**config.mk**
```make
export PLATFORM = ihp-sg13g2
export DESIGN_NAME = stb_phase_sweep
export DESIGN_NICKNAME = d
export VERILOG_FILES = /design/src/rtl/stb_phase_sweep.sv
export SDC_FILE = /design/constraint.sdc
export NUM_CORES = 1
export LEC_CHECK = 0
export BUFFER_PORTS_ARGS = -buffer_cell sg13g2_buf_4
export CAP_MARGIN = 20
export CORE_ASPECT_RATIO = 0.7
export CORE_UTILIZATION = 44
export CTS_BUF_LIST = sg13g2_buf_8
export CTS_CLUSTER_SIZE = 6
export DETAILED_ROUTE_END_ITERATION = 7
export SETUP_SLACK_MARGIN = 0.05
export SYNTH_ARGS = -nofsm -noshare
export SYNTH_HDL_FRONTEND = slang
export SYNTH_SLANG_ARGS = --single-unit
export TNS_END_PERCENT = 5
```
**constraint.sdc**
```tcl
create_clock -name clk_i -period 14.22 [get_ports clk_i]
set_clock_uncertainty 0.15 [all_clocks]
set_input_delay 4.266 -clock clk_i [delete_from_list [all_inputs] [get_ports clk_i]]
set_output_delay 4.266 -clock clk_i [all_outputs]
set_load 0.03 [all_outputs]
```
**src/rtl/stb_phase_sweep.sv**
```systemverilog
// rtl/stb_phase_sweep.sv - equivalent-time sampler sweeping a delay across the strobe period.
// Optional watchdog on missing strobes: define STB_PHASE_SWEEP_TIMEOUT_EN.
module stb_phase_sweep #(
   parameter int CNT_WIDTH = 32,
   parameter int ACC_WIDTH = 16
) (
   input  logic                 clk_i,
   input  logic                 arst_i,
   input  logic                 stb_i,
   input  logic [CNT_WIDTH-1:0] period_i,
   input  logic                 stb_rdy_i,
   input  logic                 sig_i,
   input  logic                 start_i,
   input  logic [CNT_WIDTH-1:0] step_i,
   input  logic [ACC_WIDTH-1:0] n_avg_i,
   output logic                 busy_o,
   output logic                 done_o,
   output logic                 err_o,
   output logic                 res_valid_o,
   input  logic                 res_ready_i,
   output logic [CNT_WIDTH-1:0] res_delay_o,
   output logic [ACC_WIDTH-1:0] res_hits_o
);

   localparam logic [2:0] S_IDLE      = 3'd0;
   localparam logic [2:0] S_ARM       = 3'd1;
   localparam logic [2:0] S_WAIT_EDGE = 3'd2;
   localparam logic [2:0] S_DELAY     = 3'd3;
   localparam logic [2:0] S_RESULT    = 3'd4;
   localparam logic [2:0] S_NEXT      = 3'd5;

   logic [2:0]           state_q, state_d;
   logic                 sig_s1_q, sig_s1_d, sig_s2_q, sig_s2_d;
   logic                 stb_q, stb_d;
   logic [CNT_WIDTH-1:0] phase_q, phase_d, phase_cur;
   logic [CNT_WIDTH-1:0] period_q, period_d, step_q, step_d, cur_delay_q, cur_delay_d;
   logic [ACC_WIDTH-1:0] n_avg_q, n_avg_d, hits_q, hits_d, scnt_q, scnt_d, scnt_inc;
   logic                 busy_q, busy_d, done_q, done_d, err_q, err_d, res_valid_q, res_valid_d;
   logic                 stb_e, take_sample, wd_trip;
   logic [CNT_WIDTH:0]   nd;
`ifdef STB_PHASE_SWEEP_TIMEOUT_EN
   logic [CNT_WIDTH:0]   wd_q, wd_d, wd_lim;
`endif

   always_comb begin
      state_d     = state_q;
      sig_s1_d    = sig_i;
      sig_s2_d    = sig_s1_q;
      stb_d       = stb_i;
      period_d    = period_q;
      step_d      = step_q;
      n_avg_d     = n_avg_q;
      cur_delay_d = cur_delay_q;
      hits_d      = hits_q;
      scnt_d      = scnt_q;
      busy_d      = busy_q;
      done_d      = 1'b0;
      err_d       = err_q;
      res_valid_d = res_valid_q;
      take_sample = 1'b0;
      wd_trip     = 1'b0;

      // Phase reads 0 in the edge cycle itself, so the count restarts combinationally.
      stb_e     = stb_i & ~stb_q;
      phase_cur = stb_e ? '0 : phase_q;
      phase_d   = phase_cur + CNT_WIDTH'(1);
      nd        = {1'b0, cur_delay_q} + {1'b0, step_q};
      scnt_inc  = scnt_q + ACC_WIDTH'(1);

      case (state_q)
         S_IDLE: begin
            if (start_i && stb_rdy_i) begin
               err_d       = 1'b0;
               busy_d      = 1'b1;
               period_d    = period_i;
               step_d      = (step_i == '0) ? CNT_WIDTH'(1) : step_i;
               n_avg_d     = (n_avg_i == '0) ? ACC_WIDTH'(1) : n_avg_i;
               cur_delay_d = '0;
               state_d     = S_ARM;
            end
         end
         S_ARM: begin
            hits_d  = '0;
            scnt_d  = '0;
            state_d = S_WAIT_EDGE;
         end
         S_WAIT_EDGE: begin
            if (stb_e) begin
               if (cur_delay_q == '0) take_sample = 1'b1;
               else                   state_d     = S_DELAY;
            end
         end
         S_DELAY: begin
            if (phase_cur == cur_delay_q) take_sample = 1'b1;
         end
         S_RESULT: begin
            if (res_ready_i) begin
               res_valid_d = 1'b0;
               state_d     = S_NEXT;
            end
         end
         S_NEXT: begin
            if (nd >= {1'b0, period_q}) begin
               done_d  = 1'b1;
               busy_d  = 1'b0;
               state_d = S_IDLE;
            end else begin
               cur_delay_d = nd[CNT_WIDTH-1:0];
               state_d     = S_ARM;
            end
         end
         default: state_d = S_IDLE;
      endcase

      if (take_sample) begin
         hits_d = (sig_s2_q && (hits_q != '1)) ? hits_q + ACC_WIDTH'(1) : hits_q;
         scnt_d = scnt_inc;
         if (scnt_inc == n_avg_q) begin
            state_d     = S_RESULT;
            res_valid_d = 1'b1;
         end else begin
            state_d = S_WAIT_EDGE;
         end
      end

`ifdef STB_PHASE_SWEEP_TIMEOUT_EN
      wd_lim = {period_q, 1'b0};
      if (wd_lim < (CNT_WIDTH+1)'(4)) wd_lim = (CNT_WIDTH+1)'(4);
      wd_d = wd_q;
      if (state_q == S_IDLE || stb_e) begin
         wd_d = '0;
      end else if (state_q == S_WAIT_EDGE || state_q == S_DELAY) begin
         wd_d    = wd_q + (CNT_WIDTH+1)'(1);
         wd_trip = (wd_d >= wd_lim);
      end
`endif

      // Abort wins over every other transition, including a result about to be posted.
      if (state_q != S_IDLE && (!stb_rdy_i || wd_trip)) begin
         err_d       = 1'b1;
         busy_d      = 1'b0;
         done_d      = 1'b0;
         res_valid_d = 1'b0;
         state_d     = S_IDLE;
      end
   end

   always_ff @(posedge clk_i or posedge arst_i) begin
      if (arst_i) begin
         state_q     <= S_IDLE;
         sig_s1_q    <= 1'b0;
         sig_s2_q    <= 1'b0;
         stb_q       <= 1'b0;
         phase_q     <= '0;
         period_q    <= '0;
         step_q      <= '0;
         n_avg_q     <= '0;
         cur_delay_q <= '0;
         hits_q      <= '0;
         scnt_q      <= '0;
         busy_q      <= 1'b0;
         done_q      <= 1'b0;
         err_q       <= 1'b0;
         res_valid_q <= 1'b0;
`ifdef STB_PHASE_SWEEP_TIMEOUT_EN
         wd_q        <= '0;
`endif
      end else begin
         state_q     <= state_d;
         sig_s1_q    <= sig_s1_d;
         sig_s2_q    <= sig_s2_d;
         stb_q       <= stb_d;
         phase_q     <= phase_d;
         period_q    <= period_d;
         step_q      <= step_d;
         n_avg_q     <= n_avg_d;
         cur_delay_q <= cur_delay_d;
         hits_q      <= hits_d;
         scnt_q      <= scnt_d;
         busy_q      <= busy_d;
         done_q      <= done_d;
         err_q       <= err_d;
         res_valid_q <= res_valid_d;
`ifdef STB_PHASE_SWEEP_TIMEOUT_EN
         wd_q        <= wd_d;
`endif
      end
   end

   assign busy_o      = busy_q;
   assign done_o      = done_q;
   assign err_o       = err_q;
   assign res_valid_o = res_valid_q;
   assign res_delay_o = cur_delay_q;
   assign res_hits_o  = hits_q;

endmodule

```
Yosys cells after proc, flatten, opt, wreduce, memory -nomap -nowiden
Index checks and enable logic that the tools add are counted.
{"block": "totals", "output_inout_bits": 52, "regBits": 186}
{"block": "op_classes", "n_lt_le_gt_ge": 1, "n_mux": 38, "n_bitwise": 2, "reduce_logical": 20, "add_sub_neg": 4, "eq_ne": 18}
{"operator": "$mux W32", "n": 4}
{"operator": "$mux W16", "n": 5}
{"operator": "$logic_not A32 Y1", "n": 2}
{"operator": "$pmux W32 S2", "n": 1}
{"operator": "$add A32 B32 Y33", "n": 1}
{"operator": "$ge A33 B32 Y1", "n": 1}
{"operator": "$add A16 B1 Y16 const B", "n": 2}
{"operator": "$add A32 B1 Y32 const B", "n": 1}
{"operator": "$eq A32 B32 Y1", "n": 1}
{"operator": "$mux W3", "n": 7}
{"operator": "$mux W1", "n": 18}
{"operator": "$pmux W3 S6", "n": 1}
{"operator": "$eq A16 B16 Y1", "n": 1}
{"operator": "$logic_not A16 Y1", "n": 1}
{"operator": "$ne A16 B16 Y1 const B", "n": 1}
{"operator": "$ne A4 B4 Y1 const B", "n": 4}
{"operator": "$ne A3 B3 Y1 const B", "n": 3}
{"operator": "$reduce_bool A2 Y1", "n": 4}
{"operator": "$eq A3 B2 Y1 const B", "n": 2}
{"operator": "$eq A3 B3 Y1 const B", "n": 2}
{"operator": "$reduce_and A2 Y1", "n": 3}
{"operator": "$reduce_and A3 Y1", "n": 2}
{"operator": "$reduce_bool A3 Y1", "n": 2}
{"operator": "$reduce_and A5 Y1", "n": 1}
{"operator": "other kinds (9)", "n": 13}

Longest topological paths before layout
Gate-level depths: netlist of the first run.
{"block": "depth", "word_depth": 8, "mapped_depth": 26}

Worst setup path before layout of the first run
Ideal clock, no wire load.
{"block": "synth_timing", "kind": "input -> register", "startpoint": "input stb_i", "endpoint": "register phase_q[29]", "path_slack_ps": 7758, "cell_stages": 19, "arrival_time_ps": 6194, "path_cell_list": "nand2b_1 > and4_1 > buf_2 > and4_1 > and2_1 > buf_2 > and3_1 > buf_2 > nand3_1 > nor2_2 > nand3_1 > nor2_2 > nand3_1 > nor2_2 > and2_1 > buf_2 > nand2_1 > or2_1 > mux2_1"}
{"block": "synth_via", "elab_chain_len": 3}
{"element": "start, declared", "line": "9", "rtl": "input logic stb_i,"}
{"element": "$and A1 B1 Y1", "line": "64", "rtl": "stb_e = stb_i & ~stb_q;"}
{"element": "$mux W32", "line": "65", "rtl": "phase_cur = stb_e ? '0 : phase_q;"}
{"element": "$add A32 B1 Y32", "line": "66", "rtl": "phase_d = phase_cur + CNT_WIDTH'(1);"}
{"element": "via phase_d[29]", "line": "35", "rtl": "logic [CNT_WIDTH-1:0] phase_q, phase_d, phase_cur;"}
{"element": "end signal, assigned", "line": "173", "rtl": "phase_q <= phase_d;"}
{"element": "end, declared", "line": "35"}
The timed path passes the listed nets, and every way through them passes these cells.
A chain may end at the register's enable or synchronous reset.

Worst setup path after layout of the first run
{"block": "layout_timing", "startpoint": "input stb_i", "endpoint": "register hits_q[13] (netlist: res_hits_o[13])"}
{"block": "layout_via", "elab_chain_len": 7, "elab_cells_between_ends": 10, "classes_between": "eq/ne (2); mux (5); bitwise (1); reduce/logical (2)"}
{"element": "$and A1 B1 Y1 *", "line": "64"}
{"element": "$mux W32", "line": "65"}
{"element": "$eq A32 B32 Y1", "line": "94", "rtl": "if (phase_cur == cur_delay_q) take_sample = 1'b1;"}
{"element": "$mux W1", "line": "94"}
{"element": "$pmux W1 S2 *", "line": "70", "rtl": "case (state_q)"}
{"element": "$ne A2 B1 Y1 (no source line) or $reduce_bool A2 Y1 (tied branches)"}
{"element": "$reduce_and A2 Y1 (no source line)"}
{"element": "end signal, assigned", "line": "178", "rtl": "hits_q <= hits_d;"}
{"element": "end, declared", "line": "37", "rtl": "logic [ACC_WIDTH-1:0] n_avg_q, n_avg_d, hits_q, hits_d, scnt_q, scnt_d, scnt_inc;"}
Every way passes the cells marked *; elsewhere a longest branch is shown, timed or not.

==> results of run 1 <==
-- report_power, final --
part	total (mW)	switching [mW]	internal [mW]
Sequential	0.969	0.0915	0.877
Combinational	0.585	0.331	0.254
Clock	0.412	0.157	0.254
Total	1.97	0.579	1.38
-- worst max-delay path, delay by kind of cell --
kind | cells | cell delay [ns]
AND/OR/NAND/NOR | 11 | 1.55
buffers and inverters | 4 | 0.59
XOR/XNOR | 1 | 0.12
AO/OA/AOI/OAI | 2 | 0.21
-- final cells by class --
type                    instances  area [um2]
clock inverters                 6        32.7
repair buffers                254        2840
inverters                      77         419
clock buffers                  49        1160
fillers                      3195       27500
multi-input cells            1228       12600
flip-flops and latches        186        9110
-- logic make-up (layout without fill, tap and decap cells) --
family / count (synthesis) / after routing / synth area share
AOI/OAI and AO/OA: 383 / 383 / 0.157
and+or+nand+nor: 643 / 643 / 0.234
DFF: 186 / 186 / 0.380
muxes: 73 / 73 / 0.0553
buffers and inverters: 288 / 386 / 0.0954
xor gates and xnor gates: 129 / 129 / 0.0781
-- synth_stat cells, types with 39 or more instances --
cell / n / area share
dfrbpq_1: 186 / 0.38
nor3_1: 45 / 0.017
xnor2_1: 90 / 0.054
buf_1: 129 / 0.039
a22oi_1: 47 / 0.021
nor2_1: 166 / 0.050
buf_2: 59 / 0.022
o21ai_1: 216 / 0.082
inv_1: 77 / 0.017
a21oi_1: 75 / 0.028
xor2_1: 39 / 0.024
nand2_1: 143 / 0.043
and2_1: 54 / 0.020
mux2_1: 73 / 0.055
nand3_1: 64 / 0.024
-- state kept, by name, summed over array words and instances, names as in the netlist, 3 cells and up --
| signal | count |
|---|---|
| phase_q | 32 |
| step_q | 32 |
| state_q | 3 |
| period_q | 32 |
| scnt_q | 16 |
| res_delay_o | 32 |
| n_avg_q | 16 |
| res_hits_o | 16 |
-- layout by cell type (no fill, tap or decap), types with 24 or more instances in the layout --
cell type,instances
buf_4,138
nand2_1,143
nor4_1,29
nor3_1,45
and2_1,54
nand2b_1,25
buf_1,116
xor2_1,39
buf_8,49
a221oi_1,24
mux2_1,73
or2_1,25
nand3_1,64
a21oi_1,75
o21ai_1,216
nor2_1,166
a22oi_1,47
inv_1,83
dfrbpq_1,186
xnor2_1,90
-- per-layer routing --
metal   GRT usage  vias to the layer above  wire (um)  share of wire
Metal1          -                     6093          -              -
Metal2      0.216                     5468      25800           0.48
Metal3      0.171                      277      26200           0.49
Metal4    0.00188                       14       1370          0.026
Metal5   0.000571                        -        158         0.0030
-- how the worst max path moves through the flow --
stage          slack [ns]             end  cells past startpoint
2_1_floorplan        6.44          busy_o                      1
3_3_place_gp         7.38  res_hits_o[13]                     18
3_5_place_dp         7.28  res_hits_o[13]                     18
4_1_cts              7.60  res_hits_o[13]                     18
5_1_grt              7.37  res_hits_o[13]                     18
6_report             7.52  res_hits_o[13]                     18
==> run_results.csv, run 1 <==
group,metric,value,unit
pwr,finalPower,1.97,mW
grt,grt_max_degree,17,
job,max_cap_violations,0,
grt,track_usage,0.0964,
floorplan,die_h,230,um
clock_network,h-tree-depth,5,
final_layout,fin_nets,1883,
timing,period_share,0.471,
setup_path,setup.worst_path.start,"stb_i",
setup_path,cp_slowest_stage_delay,0.21,ns
setup_path,cp.required,14.25,ns
final_layout,num_antenna_cells,0,
floorplan,fp.coreArea,0.0537,mm2
timing,setup_slack,7.52,ns
setup_path,r2r_start,"res_delay_o[2]",
setup_path,crit_chain,"buf_4, nand2b_1, buf_1, buf_1, buf_1, nand2_1, a22oi_1, nand4_1, nor4_1, nand3_1, nor2_1, o21ai_1, and2_1, or2_1, nor2_1, nand4_1, xor2_1, nor2_1",
clock_network,postCtsSetupBuffers,0,
pwr,leakagePower,1860,nW
timing,setup_viol,0,
min_path,min_to,"sig_s2_q",
drt,num_vias,11900,
clock_network,cts_tree,"built",
timing,tns,0,ns
pwr,ir_worst_vdd,2.09,mV
drt,postRouteAntennaNets,0,
setup_path,start_kind,"input pin",
drt,avgViaCountPerCell,6.58,
place,dpl.cell_count,1745,
drt,wire_per_inst,29.7,um
grt,grt_first_pass_wirelength,82.0,mm
setup_path,end_kind,"register",
floorplan,design.die.area,0.0723,mm2
status,status,"complete, but fails checks",
timing,min_period,6.70,ns
pwr,power_density,75.2,mW/mm2
place,port_buffers,138,
timing,worstMarginPinSlew,0.575,ns
floorplan,start_util,0.447,
final_layout,syn2layout_area_growth,9.03,%
timing,slew_headroom,0.771,
min_path,min_from,"sig_s1_q",
timing,max_freq,149,MHz
yosys,synthFlopType,"dfrbpq_1",
timing,rsz0062_at_grt,"no",
setup_path,r2r_end,"res_delay_o[21]",
setup_path,r2r_cells,22,
yosys,synth_fp_nets,1789,
final_layout,final_util,0.487,
timing,hold_ws,0.0477,ns
clock_network,cts_root_buf,"buf_8",
grt,overflow,0,
setup_path,crit_type,"input pin to register",
setup_path,slowest_stage,"nor2_1",
grt,grt_pass1_vias,12100,
timing,drv_fanout,1,
setup_path,crit_arrival,6.73,ns
place,dpl-instance-area,0.0249,mm2
yosys,ys_seq_elements,186,
final_layout,drive_above_1_share,0.108,
floorplan,row_count,51,
clock_network,cts_resized,0,
place,dp_hpwl,43.2,mm
final_layout,fin_area,0.0261,mm2
min_path,hold_path_depth,0,
yosys,syn_area,0.0240,mm2
clock_network,cts_num_sinks,186,
clock_network,clock_latency,0.31,ns
timing,hold_violations,0,
drt,drt-total-wl,53.5,mm
drt,remaining_drc_errors,0,
drt,drt_pass1_iterations,4,
min_path,hold_path.class,"register to register",
grt,antenna_found_initial,0,
yosys,synth.distinct_cells,33,
yosys,yosysSeqAreaShare,0.380,
clock_network,clk_pin_slew,0.03,ns
yosys,syn_inst,1702,
yosys,ys_warn_count,1,
clock_network,clk_path_buf_depth,3,
floorplan,nWellTaps,0,
floorplan,die_x,314,um
clock_network,cts_made_buffers,49,
yosys,syn_area_per_cell,14.1,um2
final_layout,final_cells,1800,
clock_network,holdBufCountCts,0,
timing,slew_viol_final,0,
floorplan,io_pins,139,
place,dp_slack,7.28,ns
setup_path,r2r_setup_slack,9.95,ns
setup_path,path_max_fanout,7,
status,violations,"fanout limit",
drt,drt_iter0_drc,730,
place,gp_congestion,0.491,
No activity file was read; power rests on OpenSTA's default activity.
==> inputs of run 2 (changes only) <==
clock period = 6.36 ns   (was 14.22 ns; I/O delays follow)
==> run_results.csv, run 2 (synthesis gave the netlist of run 1 again) <==
group,metric,value,unit
status,status,"complete, but fails checks",
status,violations,"fanout limit",
floorplan,fp.coreArea,0.0537,mm2
setup_path,slowest_stage,"and4_1",
pwr,clockPowerShare,0.211,
drt,avgViaCountPerCell,6.56,
floorplan,nWellTaps,0,
setup_path,cp.required,6.40,ns
clock_network,postCtsSetupBuffers,0,
grt,antenna_found_initial,0,
setup_path,critical_path.top_delay_family,"simple AND/OR/NAND/NOR gates",
clock_network,clock_latency,0.31,ns
clock_network,cts_root_buf,"buf_8",
clock_network,holdBufCountCts,0,
clock_network,cts_made_buffers,49,
setup_path,crit_arrival,4.30,ns
floorplan,design.die.area,0.0723,mm2
pwr,ir_worst_vdd,4.35,mV
drt,drt_pass1_iterations,5,
timing,worstMarginPinSlew,0.621,ns
clock_network,clk_pin_slew,0.03,ns
place,dp_hpwl,43.8,mm
setup_path,crit_type,"input pin to register",
timing,rsz0062_at_grt,"no",
timing,setup_viol,0,
pwr,p_int,3.10,mW
setup_path,end_kind,"register",
pwr,power.share.switching,0.296,
drt,num_vias,11800,
setup_path,crit_chain,"buf_4, nand2b_1, buf_1, and4_1, and4_1, and2_1, and3_1, nand3_1, nor2_2, nand3_1, nor2_2, nand3_1, nor2_2, and2_1, and2_1, nand2_1, mux2_1",
drt,postRouteAntennaNets,0,
timing,tns,0,ns
grt,grt_max_degree,17,
grt,grt_first_pass_wirelength,83.0,mm
drt,drt_iter0_drc,736,
timing,min_period,4.26,ns
pwr,p_seq_frac,0.491,
job,max_cap_violations,0,
pwr,leakagePower,1860,nW
setup_path,cp_num_buf_inv,2,
timing,period_share,0.670,
timing,slew_headroom,0.752,
floorplan,io_pins,139,
setup_path,cp_slowest_stage_delay,0.26,ns
clock_network,cts_resized,0,
setup_path,start_kind,"input pin",
min_path,hold_path.class,"register to register",
clock_network,cts_num_sinks,186,
floorplan,die_x,314,um
drt,drt-total-wl,54.2,mm
drt,remaining_drc_errors,0,
final_layout,syn2layout_area_growth,9.01,%
pwr,p_switching,1.30,mW
grt,overflow,0,
final_layout,fin_nets,1882,
grt,track_usage,0.0977,
clock_network,h-tree-depth,5,
clock_network,cts_tree,"built",
timing,hold_ws,0.0490,ns
final_layout,drive_above_1_share,0.109,
setup_path,path_max_fanout,8,
timing,drv_fanout,1,
floorplan,row_count,51,
timing,max_freq,235,MHz
place,gp_congestion,0.472,
timing,hold_violations,0,
floorplan,die_h,230,um
timing,slew_viol_final,0,
clock_network,clk_path_buf_depth,3,
drt,wire_per_inst,30.1,um
final_layout,num_antenna_cells,0,
pwr,p_comb_frac,0.298,
grt,grt_pass1_vias,12000,
pwr,power_density,168,mW/mm2
final_layout,layout_common_cells,"o21ai_1 (216), dfrbpq_1 (186), nor2_1 (166)",
floorplan,start_util,0.447,
place,port_buffers,138,
final_layout,final_common_cell,"o21ai_1",
[run 2: cell count changes in the layout (fill, tap and decap cells not counted), sizes merged]
cell	delta
buf	-1
[run 2: cell type report]
class                           instances  area (um2)
Multi-Input combinational cell       1228       12600
Timing Repair Buffer                  253        2840
Inverter                               77         419
Clock buffer                           49        1160
Sequential cell                       186        9110
Fill cell                            3197       27500
Clock inverter                          6        32.7
[run 2: power by group through the flow]
stage | clock, mW | combinational [mW] | sequential (mW)
finish | 0.927 | 1.31 | 2.16
global route | 0.980 | 1.45 | 2.19
detailed placement | 0 | 1.29 | 2.17
CTS | 0.931 | 1.30 | 2.16
global placement | 0 | 1.27 | 2.17
floorplan | 0 | 1.15 | 2.06
[run 2: per-stage QoR]
| step | instance area, um2 | cells | setup WS, ns | utilization | total power, mW |
|---|---|---|---|---|---|
| final | 26100 | 1799 | 2.10 | 0.487 | 4.40 |
| after global routing | 26100 | 1799 | 1.90 | 0.487 | 4.63 |
| after CTS | 26100 | 1799 | 2.15 | 0.487 | 4.39 |
| after detailed placement | 24900 | 1744 | 1.82 | 0.465 | 3.47 |
| after global placement | 24900 | 1744 | 1.92 | 0.465 | 3.44 |
| after floorplan | 24000 | 1702 | 0.937 | - | 3.20 |
[run 2: path summary, 6_finish.rpt]
path	start	slack (ns)	cells past startpoint	end
min in group asynchronous	arst_i	1.79	2	scnt_q[13]
max reg2reg	res_delay_o[5]	2.19	20	res_delay_o[26]
min	sig_s1_q	0.05	0	sig_s2_q
min reg2reg	sig_s1_q	0.05	0	sig_s2_q
max	stb_i	2.10	17	phase_q[31]
max in group asynchronous	arst_i	3.11	7	res_delay_o[10]
[run 2: worst reg2reg max path, stage delays in order (launching register included)]
cell	delay [ns]
dfrbpq_1	0.27
buf_1	0.21
xnor2_1	0.14
nor3_1	0.08
and4_1	0.12
nor3_1	0.50
a221oi_1	0.28
a21o_1	0.15
or4_1	0.21
nor3_1	0.12
and4_1	0.17
a221oi_1	0.09
o21ai_1	0.14
o21ai_1	0.14
a21oi_1	0.14
a22oi_1	0.15
a21oi_2	0.19
buf_1	0.23
buf_1	0.21
buf_1	0.18
mux2_1	0.18
[run 2: per-layer routing]
layer / vias up / routed length, um / track usage
Metal1: 6074 / - / -
Metal5: - / 256 / 0.000761
Metal4: 12 / 1190 / 0.000121
Metal2: 5432 / 25900 / 0.218
Metal3: 283 / 26800 / 0.176
==> inputs of run 3 (changes only) <==
PLACE_DENSITY = 0.65   (was not set)
clock period = 3.4 ns   (was 6.36 ns; I/O delays follow)
==> run_results.csv, run 3 (synthesis gave the netlist of run 1 again) <==
group,metric,value,unit
status,status,"complete, but fails checks",
status,violations,"fanout limit, setup timing",
clock_network,holdBufCountCts,0,
grt,grt_first_pass_wirelength,84.9,mm
setup_path,path_max_fanout,8,
timing,rsz0062_at_grt,"yes",
pwr,p_comb_frac,0.303,
clock_network,h-tree-depth,5,
grt,antenna_found_initial,0,
place,gp_congestion,0.479,
clock_network,cts_root_buf,"buf_8",
timing,slew_headroom,0.803,
timing,slew_viol_final,0,
final_layout,num_antenna_cells,0,
drt,dr_wl_metal4,1.66,mm
drt,avgViaCountPerCell,6.51,
pwr,power.share.switching,0.299,
pwr,p_int,5.86,mW
clock_network,clk_pin_slew,0.03,ns
place,port_buffers,138,
clock_network,clk_path_buf_depth,3,
grt,grt_max_degree,17,
drt,wl_metal3,27.5,mm
drt,wl_metal2,25.9,mm
floorplan,fp.coreArea,0.0537,mm2
floorplan,die_x,314,um
pwr,clockPowerShare,0.207,
floorplan,start_util,0.447,
pwr,power_density,310,mW/mm2
drt,drt-total-wl,55.2,mm
timing,hold_violations,0,
setup_path,end_kind,"register",
final_layout,final_common_cell,"o21ai_1",
grt,track_usage,0.0997,
min_path,hold_path.class,"register to register",
clock_network,cts_tree,"built",
setup_path,cp.required,3.45,ns
floorplan,design.die.area,0.0723,mm2
floorplan,row_count,51,
drt,postRouteAntennaNets,0,
timing,worstMarginPinSlew,0.494,ns
final_layout,syn2layout_area_growth,12.3,%
grt,grt_pass1_vias,12500,
pwr,leakagePower,1820,nW
place,dpl-instance-area,0.0254,mm2
timing,tns,-2.16,ns
place,dp_hpwl,44.6,mm
timing,period_share,1.03,
drt,remaining_drc_errors,0,
clock_network,cts_made_buffers,49,
floorplan,nWellTaps,0,
floorplan,die_h,230,um
floorplan,io_pins,139,
timing,setup_slack,-0.0958,ns
clock_network,cts_num_sinks,186,
timing,min_period,3.50,ns
pwr,p_seq_frac,0.489,
timing,drv_fanout,1,
final_layout,final_util,0.502,
pwr,ir_worst_vdd,8.97,mV
timing,max_freq,286,MHz
drt,drt_iter0_drc,712,
timing,setup_viol,35,
setup_path,start_kind,"register",
timing,hold_ws,0.0421,ns
drt,wire_per_inst,29.3,um
job,max_cap_violations,0,
final_layout,fin_nets,1967,
final_layout,drive_above_1_share,0.130,
final_layout,fill_cells,3168,
drt,num_vias,12300,
grt,overflow,0,
final_layout,fin_area,0.0269,mm2
pwr,p_switching,2.50,mW
clock_network,clock_latency,0.32,ns
setup_path,crit_arrival,3.55,ns
drt,drt_pass1_iterations,5,
setup_path,crit_type,"register to register",
final_layout,layout_common_cells,"o21ai_1 (216), dfrbpq_1 (180), buf_1 (167)",
run 3: changes by cell type in the layout (fill, tap and decap cells not counted), sizes merged:
| cell | delta |
|---|---|
| buf | +85 |
run 3: metal layers:
metal   global-route usage  vias up  share of wire
Metal1                   -     6261              -
Metal2               0.220     5666           0.47
Metal3               0.181      326           0.50
Metal4            0.000605       14          0.030
Metal5                   0        -         0.0021
run 3: path summary, 6_finish.rpt:
kind	start	end	slack (ns)	cells past startpoint
max in group asynchronous	arst_i	res_delay_o[12]	1.52	5
min in group asynchronous	arst_i	period_q[5]	0.95	3
hold reg to reg	sig_s1_q	sig_s2_q	0.04	0
hold / removal	sig_s1_q	sig_s2_q	0.04	0
setup / recovery	step_q[0]	res_delay_o[4]	-0.1	21
setup reg to reg	step_q[0]	res_delay_o[4]	-0.1	21
run 3: final cells by class:
type	count	area [um2]	area share
inverter	77	421	0.0156
clock buffer	49	1160	0.0429
timing repair buffer	338	3560	0.132
multi-input combinational	1228	12600	0.469
sequential	186	9120	0.339
clock inverter	6	32.7	0.00121
run 3: critical path, stage by stage (launching register included):
cell	delay, ns
dfrbpq_2	0.22
nand3_1	0.17
buf_1	0.12
a221oi_1	0.15
buf_2	0.13
buf_1	0.09
nor3_2	0.07
or4_1	0.24
nand4_1	0.07
o21ai_1	0.06
a21o_1	0.13
o21ai_1	0.14
nand4_1	0.24
a221oi_1	0.27
o21ai_1	0.15
o21ai_1	0.21
nand3_1	0.12
a22oi_1	0.16
a21oi_2	0.10
or2_1	0.15
buf_4	0.12
mux2_1	0.14
run 3: timing repair:
| action | in CTS | in global routing |
|---|---|---|
| endpoints found under the setup margin | 35 | 38 |
| resized for setup | 4 | 23 |
| pin swaps | 15 | 25 |
| setup buffers | 18 | 16 |
run 3: through the flow:
stage | cells | total power [mW] | setup WS (ns)
2_1_floorplan | 1702 | 5.97 | 0.184
3_5_place_dp | 1795 | 6.54 | -0.138
6_report | 1884 | 8.36 | -0.0958
3_3_place_gp | 1794 | 6.48 | -0.0168
5_1_grt | 1884 | 8.79 | -0.312
4_1_cts | 1868 | 8.29 | 0.0560
run 3: power groups by stage:
stage                     Sequential [mW]  Clock (mW)  Combinational, mW
after floorplan                      3.83           0               2.14
after global placement               4.09           0               2.39
after detailed placement             4.10           0               2.44
after CTS                            4.08        1.75               2.47
after global routing                 4.15        1.83               2.81
final                                4.09        1.73               2.54
